## src/rtl/shift_ctrl_pkg.sv

```systemverilog
// Shared definitions for the shift/rotate sequencer and the ALU decoder.
// Build option: SHIFT_CTRL_ROTATE_EN enables ROL/ROR (two-pass rotates).
package shift_ctrl_pkg;

  localparam int SHIFT_WIDTH = 32;
  localparam int SHIFT_SHW   = 5;

  localparam logic [2:0] SHIFT_OP_SHL = 3'b000;
  localparam logic [2:0] SHIFT_OP_SHR = 3'b001;
  localparam logic [2:0] SHIFT_OP_SRA = 3'b010;
  localparam logic [2:0] SHIFT_OP_ROL = 3'b011;
  localparam logic [2:0] SHIFT_OP_ROR = 3'b100;

`ifdef SHIFT_CTRL_ROTATE_EN
  typedef enum logic [1:0] {
    ST_IDLE  = 2'b00,
    ST_PASS1 = 2'b01,
    ST_PASS2 = 2'b10,
    ST_DONE  = 2'b11
  } shift_state_e;
`else
  typedef enum logic [1:0] {
    ST_IDLE  = 2'b00,
    ST_PASS1 = 2'b01,
    ST_DONE  = 2'b11
  } shift_state_e;
`endif

  // True for op codes this build can execute.
  function automatic logic op_is_legal(input logic [2:0] op);
    case (op)
      SHIFT_OP_SHL, SHIFT_OP_SHR, SHIFT_OP_SRA: return 1'b1;
`ifdef SHIFT_CTRL_ROTATE_EN
      SHIFT_OP_ROL, SHIFT_OP_ROR:               return 1'b1;
`else
      SHIFT_OP_ROL, SHIFT_OP_ROR:               return 1'b0;
`endif
      default:                                  return 1'b0;
    endcase
  endfunction

`ifdef SHIFT_CTRL_ROTATE_EN
  // True for the two-pass rotate ops.
  function automatic logic op_is_rotate(input logic [2:0] op);
    case (op)
      SHIFT_OP_ROL, SHIFT_OP_ROR: return 1'b1;
      default:                    return 1'b0;
    endcase
  endfunction
`endif

endpackage

```

## src/rtl/shift_ctrl.sv

```systemverilog
// Sequencer for the shared barrel shifter: accepts shift/rotate requests,
// drives the shifter through one or two passes and returns the result.
// Build option: SHIFT_CTRL_ROTATE_EN adds ROL/ROR as left|right pass pairs;
// without it those op codes report illegal.
module shift_ctrl
  import shift_ctrl_pkg::*;
#(
  parameter int WIDTH = SHIFT_WIDTH,
  parameter int SHW   = SHIFT_SHW
) (
  input  logic             iClk,
  input  logic             iRst,
  input  logic             iStart,
  input  logic [2:0]       iOp,
  input  logic [WIDTH-1:0] iD,
  input  logic [SHW-1:0]   iShamt,
  output logic             oBusy,
  output logic             oDone,
  output logic [WIDTH-1:0] oD,
  output logic             oIllegal,
  output logic [WIDTH-1:0] oShD,
  output logic [SHW-1:0]   oShShamt,
  output logic             oShnLeft,
  output logic             oShnArith,
  input  logic [WIDTH-1:0] iShRes
);

  shift_state_e     state_r;
  shift_state_e     state_s;

  logic             busy_s;
  logic             done_s;
  logic             illegal_s;
  logic [WIDTH-1:0] d_s;
  logic [WIDTH-1:0] shd_s;
  logic [SHW-1:0]   shamt_s;
  logic             nleft_s;
  logic             narith_s;

`ifdef SHIFT_CTRL_ROTATE_EN
  // Second-pass amount is (WIDTH - n) wrapped to SHW bits, so n = 0 gives 0.
  localparam logic [SHW-1:0] WRAP_AMT = SHW'(WIDTH);

  logic [2:0]       op_r;
  logic [2:0]       op_s;
  logic [WIDTH-1:0] acc_r;
  logic [WIDTH-1:0] acc_s;
`endif

  // State register.
  always_ff @(posedge iClk or posedge iRst) begin
    if (iRst) begin
      state_r <= ST_IDLE;
    end else begin
      state_r <= state_s;
    end
  end

  // Next-state selection.
  always_comb begin
    state_s = state_r;
    case (state_r)
      ST_IDLE: begin
        if (iStart) begin
          if (op_is_legal(iOp)) begin
            state_s = ST_PASS1;
          end else begin
            state_s = ST_DONE;
          end
        end else begin
          state_s = ST_IDLE;
        end
      end
      ST_PASS1: begin
`ifdef SHIFT_CTRL_ROTATE_EN
        if (op_is_rotate(op_r)) begin
          state_s = ST_PASS2;
        end else begin
          state_s = ST_DONE;
        end
`else
        state_s = ST_DONE;
`endif
      end
`ifdef SHIFT_CTRL_ROTATE_EN
      ST_PASS2: state_s = ST_DONE;
`endif
      ST_DONE:  state_s = ST_IDLE;
      default:  state_s = ST_IDLE;
    endcase
  end

  // Next values for the registered outputs, shifter controls and accumulator.
  always_comb begin
    busy_s    = (state_s != ST_IDLE);
    done_s    = 1'b0;
    illegal_s = 1'b0;
    d_s       = oD;
    shd_s     = oShD;
    shamt_s   = oShShamt;
    nleft_s   = oShnLeft;
    narith_s  = oShnArith;
`ifdef SHIFT_CTRL_ROTATE_EN
    op_s      = op_r;
    acc_s     = acc_r;
`endif
    case (state_r)
      ST_IDLE: begin
        if (iStart) begin
          d_s = {WIDTH{1'b0}};
`ifdef SHIFT_CTRL_ROTATE_EN
          op_s = iOp;
`endif
          if (op_is_legal(iOp)) begin
            // First pass: ROL is a left shift, ROR a logical right shift.
            shd_s    = iD;
            shamt_s  = iShamt;
            nleft_s  = (iOp == SHIFT_OP_SHL) || (iOp == SHIFT_OP_ROL);
            narith_s = (iOp != SHIFT_OP_SRA);
          end else begin
            done_s    = 1'b1;
            illegal_s = 1'b1;
          end
        end else begin
          done_s = 1'b0;
        end
      end
      ST_PASS1: begin
`ifdef SHIFT_CTRL_ROTATE_EN
        acc_s = iShRes;
        if (op_is_rotate(op_r)) begin
          // Same data, opposite direction, logical, complementary amount.
          nleft_s  = ~oShnLeft;
          narith_s = 1'b1;
          shamt_s  = WRAP_AMT - oShShamt;
        end else begin
          d_s    = iShRes;
          done_s = 1'b1;
        end
`else
        d_s    = iShRes;
        done_s = 1'b1;
`endif
      end
`ifdef SHIFT_CTRL_ROTATE_EN
      ST_PASS2: begin
        acc_s  = acc_r | iShRes;
        d_s    = acc_r | iShRes;
        done_s = 1'b1;
      end
`endif
      ST_DONE: begin
        done_s = 1'b0;
      end
      default: begin
        done_s = 1'b0;
      end
    endcase
  end

  // Output, shifter-control and accumulator registers.
  always_ff @(posedge iClk or posedge iRst) begin
    if (iRst) begin
      oBusy     <= 1'b0;
      oDone     <= 1'b0;
      oIllegal  <= 1'b0;
      oD        <= {WIDTH{1'b0}};
      oShD      <= {WIDTH{1'b0}};
      oShShamt  <= {SHW{1'b0}};
      oShnLeft  <= 1'b0;
      oShnArith <= 1'b1;
`ifdef SHIFT_CTRL_ROTATE_EN
      op_r      <= 3'b000;
      acc_r     <= {WIDTH{1'b0}};
`endif
    end else begin
      oBusy     <= busy_s;
      oDone     <= done_s;
      oIllegal  <= illegal_s;
      oD        <= d_s;
      oShD      <= shd_s;
      oShShamt  <= shamt_s;
      oShnLeft  <= nleft_s;
      oShnArith <= narith_s;
`ifdef SHIFT_CTRL_ROTATE_EN
      op_r      <= op_s;
      acc_r     <= acc_s;
`endif
    end
  end

endmodule

```

## config.mk

```make
export PLATFORM = asap7
export DESIGN_NAME = shift_ctrl
export DESIGN_NICKNAME = d
export VERILOG_FILES = /design/src/rtl/shift_ctrl_pkg.sv /design/src/rtl/shift_ctrl.sv
export SDC_FILE = /design/constraint.sdc
export NUM_CORES = 1
export LEC_CHECK = 0
export ABC_AREA = 1
export BUFFER_PORTS_ARGS = -buffer_cell BUFx2_ASAP7_75t_R
export CORE_ASPECT_RATIO = 1.1
export CORE_MARGIN = 1
export CORE_UTILIZATION = 55
export CORNER = WC
export DETAILED_ROUTE_END_ITERATION = 8
export GPL_ROUTABILITY_DRIVEN = 0
export PLACE_DENSITY = 0.95
export SYNTH_ARGS = -nofsm -noshare
export SYNTH_HDL_FRONTEND = slang
export SYNTH_SLANG_ARGS = --single-unit
```

## constraint.sdc

```tcl
# times in ps, capacitances in fF
create_clock -name iClk -period 1250 [get_ports iClk]
set_input_delay 187.5 -clock iClk [delete_from_list [all_inputs] [get_ports iClk]]
set_output_delay 187.5 -clock iClk [all_outputs]
set_load 0.5 [all_outputs]
```

==> results.yml, run 1 <==
outcome:
  status: "complete, no violations"
die:
  core_sq_um: 91.7
  die_area_sq_um: 137
  start_util: 0.565
  rows: 37
  dieWidth_um: 11.3
  ios: 149
  dieHeight_um: 12.2
clock_tree:
  cts_resized: 0
  cts_made_buffers: 9
  cts_buffer_depth: 2
  cts_tree: "built"
  cts_setup_buffers: 0
  clkSinkCount: 74
  clk_pin_slew_ps: 54
  htree_num_levels: 3
  clkLatencyLatePin_ps: 95
  ctsRootBufferMaster: "BUFx2"
  cts_hold_buf: 0
timing:
  rsz0062_at_grt: "false"
  finalMaxSlewViolations: 0
  fin_worst_skew_ps: 9.83
  slew_headroom: 0.154
  setup_tns_ps: 0
  hold_viol_final: 0
  hold_ws_ps: 81.5
  finalSetupViolCount: 0
  worst_slew_pin_slew_ps: 271
  fmax_mhz: 1840
  fin_crit_sh: 0.434
  fin_crit_ps: 542
power_and_ir_drop:
  clkPwrFrac: 0.140
  comb_power_share: 0.451
  peakVddDrop_v: 0.00130
  p_int_uw: 157
  switching_share: 0.374
  p_leak_uw: 0.577
  p_per_area_mw_per_mm2: 3730
  seqPwrFrac: 0.409
  switchingPower_uw: 94.2
route:
  avgRoutedWirePerCell_um: 1.60
  routed_via_density: 5.69
  firstDrtPassIters: 4
  drtIter0Drc: 84
  wirelength_um: 1050
  drt.antenna.violating_nets: 0
  dr_total_vias: 3725
  drc_errors: 0
logic_synthesis:
  syn_inst: 358
  yosysUniqueCellTypes: 17
  synth_area_sq_um: 51.8
  synth_area_per_cell_sq_um: 0.145
  yosys_warnings: 1
  seq_area_frac_synth: 0.542
  ys_seq_elements: 74
setup_path:
  critPathCaptureType: "flip-flop"
  crit_required_ps: 1335
  cp_num_buf_inv: 2
  crit_slowest_cell: "DFFASRHQNx1"
  cp_max_fo: 21
  crit_family: "simple AND/OR/NAND/NOR gates"
  arrival_ps: 627
  crit_type: "flip-flop to flip-flop"
  crit_path_cell_trace: "NAND3x2 -> INVx2 -> NAND2x2 -> BUFx2 -> OAI21x1"
  max_stage_delay_ps: 140
  cp-start-kind: "flip-flop"
placed_design:
  dp_hpwl_um: 855
  portBuffers: 148
  placed_cell_area_sq_um: 66.0
grt:
  grt-ovfl-total: 0
  grt_pass1_vias: 3617
  grt_max_degree: 40
  grt_first_pass_wirelength_um: 1690
  track_usage: 0.0956
flow_run:
  cap_violations: 0
finish:
  multi_input_area_sq_um: 14.9
  layout_common_cells: "BUFx2 (163), INVx1 (142), OAI21x1 (78)"
  area.sequential_sq_um: 28.1
  design_area_sq_um: 67.7
  finalNetCount: 652
  final_common_cell: "BUFx2"
  area.growth.synth_to_final_pct: 30.7
  drive_above_1_share: 0.303
  nFillCells: 454
  diodes: 0
min_path:
  hp-class: "flip-flop to flip-flop"
## power groups by stage
stage / registers (uW) / logic [uW] / clock network (uW)
after global routing: 105 / 121 / 37.3
after global placement: 104 / 112 / 0
final: 103 / 114 / 35.3
after floorplan: 103 / 79.4 / 0
after CTS: 103 / 115 / 35.6
after detailed placement: 105 / 115 / 0
## path summary, 6_finish.rpt
check / startpoint / endpoint / slack [ps] / cells past startpoint
min: oD[16] / oD[16] / 81 / 1
min in group asynchronous: iRst / oD[6] / 120 / 2
max: oDone / oShD[18] / 708 / 5
max in group asynchronous: iRst / oShnArith / 848 / 3
min reg2reg: oD[16] / oD[16] / 81 / 1
max reg2reg: oDone / oShD[18] / 708 / 5
## stage by stage
step,power (uW),util,std cells,worst slack [ps]
finish,252,0.738,655,708
global route,263,0.738,655,690
CTS,254,0.738,655,710
detailed placement,220,0.719,640,640
global placement,216,0.719,640,647
floorplan,183,-,431,610
## metal layers
layer / routed length, um / GRT usage
M2: 330 / 0.209
M3: 490 / 0.185
M4: 169 / 0.0414
M5: 58 / 0.0389
M6: 0 / 0
M7: 0 / 0
## cells in the mapped netlist
cell type | instances | share of area
AOI21x1 | 1 | 0.0023
BUFx12f | 4 | 0.020
BUFx2 | 8 | 0.011
BUFx3 | 2 | 0.0034
BUFx4f | 2 | 0.0045
BUFx6f | 2 | 0.0056
DFFASRHQNx1 | 74 | 0.54
INVx1 | 143 | 0.12
INVx2 | 3 | 0.0034
NAND2x1 | 1 | 0.0017
NAND2x2 | 2 | 0.0056
NAND3x2 | 1 | 0.0056
NOR2x1 | 3 | 0.0051
OA21x2 | 1 | 0.0020
OAI21x1 | 78 | 0.18
OAI22x1 | 32 | 0.090
TIEHIx1 | 1 | 0.00084
## flip-flops by register name, indices dropped and copies added, names as in the netlist
register,cells
oShShamt,5
oShnArith,1
oDone,1
oShnLeft,1
state_r,1
oShD,32
oIllegal,1
oD,32
## worst reg2reg max path: cells and delay by family, from the launching register on
family,cells,stage delay [ps]
simple gates,2,185
buf+inv,2,167
flops,1,140
compound gates,1,40
## cell type report
type	instances	share of cell area
Clock buffer	15	0.0250
Inverter	146	0.0955
Multi-Input combinational cell	119	0.220
Sequential cell	74	0.415
Tap cell	74	0.0319
Tie cell	74	0.0478
Timing Repair Buffer	153	0.165
## cell families (layout without fill, tap and decap cells)
kind of cell	count (synthesis)	in the layout	synth area share
other	1	74	0.000845
buffers and inverters	164	314	0.169
AO/OA/AOI/OAI	112	112	0.270
AND/OR/NAND/NOR	7	7	0.0180
flip-flops	74	74	0.542
Power figures use the tool's default switching activity.
==> run 2: changes to the inputs <==
- ABC_AREA: 1 -> 0
- CORE_UTILIZATION: 55 -> 45
- PLACE_DENSITY: 0.95 -> 0.86
- clock period: 1250 -> 450 ps (I/O delays scaled with it)
==> results.yml, run 2 <==
route:
  drtIter0Drc: 114
  avgRoutedWirePerCell_um: 1.69
  route.m4.wl_um: 179
  wirelength_um: 1130
  wl_m2_um: 321
  dr_total_vias: 3968
  dr_wl_m3_um: 556
  drc_errors: 0
  drt.antenna.violating_nets: 0
  firstDrtPassIters: 4
  routed_via_density: 5.96
logic_synthesis:
  yosys-top-cells-area: "DFFASRHQNx1 (58%), OA21x2 (7.8%), AO32x1 (7.7%)"
  ys_top_cells_by_count: "INVx1 (79), DFFASRHQNx1 (74), BUFx2 (46)"
  ys_seq_elements: 74
  seq_area_frac_synth: 0.581
  synth.top_cell.area_share: 0.581
  synth_top_area_cell: "DFFASRHQNx1"
  yosysMostFrequentCell: "INVx1"
  async_reset_ff_frac: 1.00
  yosys_warnings: 1
  synth_top_flop_cell: "DFFASRHQNx1"
  synth_area_sq_um: 48.3
  synth_area_per_cell_sq_um: 0.148
  syn_inst: 326
  yosysUniqueCellTypes: 21
setup_path:
  cp-startpoint: "oDone"
  cp_max_fo: 34
  crit_type: "flip-flop to output port"
  crit_required_ps: 383
  crit_family: "buffers and inverters"
  cp-start-kind: "flip-flop"
  arrival_ps: 353
  reg2reg_from: "state_r[0]"
  cp_num_buf_inv: 3
  crit_slowest_cell: "DFFASRHQNx1"
  critPathCaptureType: "output port"
  crit_path_cell_trace: "BUFx3 -> INVx1 -> BUFx2"
  max_stage_delay_ps: 112
placed_design:
  dp_hpwl_um: 817
  portBuffers: 148
  place_ws_ps: 83.1
finish:
  diodes: 0
  area.growth.synth_to_final_pct: 38.9
  top_regs: "oD: 32 flops, oShD: 32 flops, oShShamt: 5 flops"
  layout_common_cells: "BUFx2 (237), INVx1 (78), DFFASRHQNx1 (74), TIEHIx1 (74), AO21x1 (38)"
  drive_above_1_share: 0.486
  nFillCells: 485
  final_common_cell: "BUFx2"
  finalNetCount: 660
timing:
  rsz0062_at_grt: "false"
  hold_ws_ps: 4.76
  fmax_mhz: 2380
  fin_crit_sh: 0.935
  hold_viol_final: 0
  fin_worst_skew_ps: 8.98
  fin_ws_ps: 29.3
  fin_crit_ps: 421
  worst_slew_pin_slew_ps: 185
  finalMaxSlewViolations: 0
  setup_tns_ps: 0
  finalSetupViolCount: 0
  slew_headroom: 0.422
power_and_ir_drop:
  p_leak_uw: 0.584
  peakVddDrop_v: 0.00350
  finalPower_uw: 670
  p_per_area_mw_per_mm2: 9980
grt:
  grt_max_degree: 43
  track_usage: 0.0897
  grt-ovfl-total: 0
  grt_pass1_vias: 3808
  grt_first_pass_wirelength_um: 1770
clock_tree:
  htree_num_levels: 3
  clkSinkCount: 74
  clk_pin_slew_ps: 49
  cts_tree: "built"
  ctsRootBufferMaster: "BUFx2"
  cts_buffer_depth: 2
  cts_made_buffers: 9
  clkLatencyLatePin_ps: 93
outcome:
  status: "complete, no violations"
die:
  start_util: 0.467
  ios: 149
  dieWidth_um: 11.9
  die_area_sq_um: 153
  core_sq_um: 103
  rows: 39
  dieHeight_um: 12.9
min_path:
  hp-class: "input port to asynchronous set/reset pin"
flow_run:
  cap_violations: 0
-- run 2: final timing paths --
path                          endpoint  slack [ps]  depth (start not counted)
setup / recovery                 oDone          29                          3
hold / removal                oShD[11]           5                          2
setup reg to reg                 oD[5]          35                          4
hold reg to reg              oShnArith          90                          1
max in group asynchronous       oD[23]         298                          3
min in group iClk          oShShamt[0]          25                          3
-- run 2: cell families after synthesis --
kind of cell,synth area share
AOI/OAI and AO/OA,0.235
buffers and inverters,0.169
DFF,0.581
other,0.000905
and+or+nand+nor,0.0148
-- run 2: metal layers --
layer | part of all wire | global-route usage | up-vias
M1 | - | - | 1469
M2 | 0.29 | 0.173 | 2037
M3 | 0.49 | 0.179 | 377
M4 | 0.16 | 0.0519 | 85
M5 | 0.060 | 0.0408 | 0
M6 | 0 | 0 | 0
M7 | 0 | 0 | -
-- run 2: through the flow --
stage / util / instance area [sq um] / instances
2_1_floorplan: - / 51.5 / 399
3_3_place_gp: 0.588 / 60.8 / 581
3_5_place_dp: 0.588 / 60.8 / 581
4_1_cts: 0.631 / 65.3 / 641
5_1_grt: 0.649 / 67.1 / 666
6_report: 0.649 / 67.1 / 666
-- run 2: cell type report --
class                      count  area (sq um)  area share
tie                           74          3.24      0.0482
clock buffer                  14          1.12      0.0167
multi-input combinational    117          12.1       0.180
inverter                      80          3.54      0.0528
timing repair buffer         229          16.8       0.251
tap                           78          2.27      0.0339
sequential                    74          28.1       0.418
-- run 2: timing repair --
item | 4_1_cts | 5_1_grt
setup buffers | 0 | 0
gates resized for setup | 0 | 1
hold buffers | 46 | 26
setup endpoints to repair | 0 | 2
hold endpoints to repair | 46 | 26
-- run 2: report_power, final --
part           internal, uW  switching, uW  leakage, uW
Clock                  28.2           44.2       0.0156
Sequential              255           22.6        0.179
Combinational           176            144        0.390
==> run 3: changes to the inputs <==
- BUFFER_PORTS_ARGS: -buffer_cell BUFx2_ASAP7_75t_R -> -buffer_cell BUFx4_ASAP7_75t_R
==> results.yml, run 3 (synthesized netlist as in run 2, its figures left out) <==
clock_tree:
  cts_tree: "built"
  clk_pin_slew_ps: 53
  clkLatencyLatePin_ps: 97
  cts_made_buffers: 9
  clkSinkCount: 74
  ctsRootBufferMaster: "BUFx2"
  cts_buffer_depth: 2
  htree_num_levels: 3
placed_design:
  portBuffers: 148
  place_ws_ps: 72.6
  dp_hpwl_um: 819
route:
  route.m4.wl_um: 165
  drc_errors: 0
  routed_via_density: 6.04
  drtIter0Drc: 137
  avgRoutedWirePerCell_um: 1.76
  dr_total_vias: 3933
  dr_wl_m3_um: 556
  firstDrtPassIters: 4
  wirelength_um: 1150
  drt.antenna.violating_nets: 0
  wl_m2_um: 349
flow_run:
  cap_violations: 0
setup_path:
  crit_required_ps: 383
  reg2reg_setup_slack_ps: 49
  reg2reg_from: "oDone"
  cp_max_fo: 34
  rr_worst_depth: 4
  critPathCaptureType: "output port"
  arrival_ps: 353
  reg2reg_to: "oShD[18]"
  cp-startpoint: "oDone"
  crit_path_end: "oDone"
  crit_type: "flip-flop to output port"
  cp-start-kind: "flip-flop"
timing:
  worst_slew_pin_slew_ps: 153
  hold_viol_final: 0
  fmax_mhz: 2380
  setup_tns_ps: 0
  fin_ws_ps: 29.9
  fin_crit_sh: 0.934
  fin_crit_ps: 420
  rsz0062_at_grt: "false"
  fin_worst_skew_ps: 9.11
  finalMaxSlewViolations: 0
  slew_headroom: 0.523
  finalSetupViolCount: 0
grt:
  grt-ovfl-total: 0
  grt_max_degree: 36
  grt_pass1_vias: 3503
  track_usage: 0.0879
  grt_first_pass_wirelength_um: 1680
power_and_ir_drop:
  p_leak_uw: 0.700
  peakVddDrop_v: 0.00415
  p_per_area_mw_per_mm2: 10500
finish:
  layout_common_cells: "BUFx4 (148), INVx1 (78), DFFASRHQNx1 (74), TIEHIx1 (74), BUFx2 (69)"
  drive_above_1_share: 0.473
  finalNetCount: 643
  diodes: 0
  top_regs: "oD: 32 flops, oShD: 32 flops, oShShamt: 5 flops"
  area.growth.synth_to_final_pct: 46.8
  final_common_cell: "BUFx4"
  final_util: 0.686
die:
  ios: 149
  dieHeight_um: 12.9
  start_util: 0.467
  dieWidth_um: 11.9
  core_sq_um: 103
  die_area_sq_um: 153
  rows: 39
min_path:
  hp-class: "input port to flip-flop"
outcome:
  status: "complete, no violations"
## run 3: cell count changes in the layout (fill, tap and decap cells not counted), sizes merged
cell and delta:
BUF -17, INV +2
## run 3: how the worst min path moves through the flow
| stage | startpoint | to | slack [ps] | depth (start not counted) |
|---|---|---|---|---|
| floorplan | iOp[1] | oShnArith | 58 | 1 |
| global placement | oShnArith | oShnArith | 86 | 1 |
| detailed placement | oShnArith | oShnArith | 84 | 1 |
| CTS | iD[2] | oShD[2] | 0.02 | 2 |
| global route | iShRes[9] | oD[9] | 0.6 | 2 |
| finish | iShRes[19] | oD[19] | 11 | 2 |
## run 3: through the flow
stage	hold slack [ps]	instance area, sq um	total power, uW	instances
5_1_grt	0.553	70.9	776	651
3_5_place_dp	84.3	65.1	643	580
6_report	11.5	70.9	748	651
4_1_cts	0.0250	67.2	742	600
3_3_place_gp	85.8	65.1	636	580
2_1_floorplan	57.7	51.5	528	399
## run 3: per-layer routing
| metal | global-route usage | vias up | share of wire |
|---|---|---|---|
| M1 | - | 1437 | - |
| M6 | 0 | 0 | 0 |
| M4 | 0.0490 | 79 | 0.14 |
| M2 | 0.181 | 2056 | 0.30 |
| M5 | 0.0441 | 0 | 0.064 |
| M3 | 0.164 | 361 | 0.49 |
| M7 | 0 | - | 0 |
## run 3: layout make-up
class                           count  area, sq um
Sequential cell                    74         28.1
Tap cell                           78         2.27
Multi-Input combinational cell    117         12.1
Clock inverter                      2        0.160
Fill cell                         470         32.5
Inverter                           80         3.56
Timing Repair Buffer              212         20.0
Tie cell                           74         3.24
Clock buffer                       14         1.62
## run 3: repair_timing
| action | in CTS | in global routing |
|---|---|---|
| cloned | 0 | 0 |
| endpoints found under the setup margin | 2 | 2 |
| resized for setup | 1 | 3 |
| setup buffers | 0 | 0 |
| hold buffers | 5 | 51 |
| endpoints found under the hold margin | 14 | 51 |
## run 3: power breakdown
part	leakage [uW]	internal [uW]	switching, uW	total [uW]
clock	0.0303	50.8	51.0	102
combinational	0.491	224	144	369
sequential	0.179	254	22.4	277
## run 3: worst max-delay path: stages (launching register included)
cell,delay [ps]
DFFASRHQNx1,115
BUFx4f,71
INVx1,23
BUFx4,42
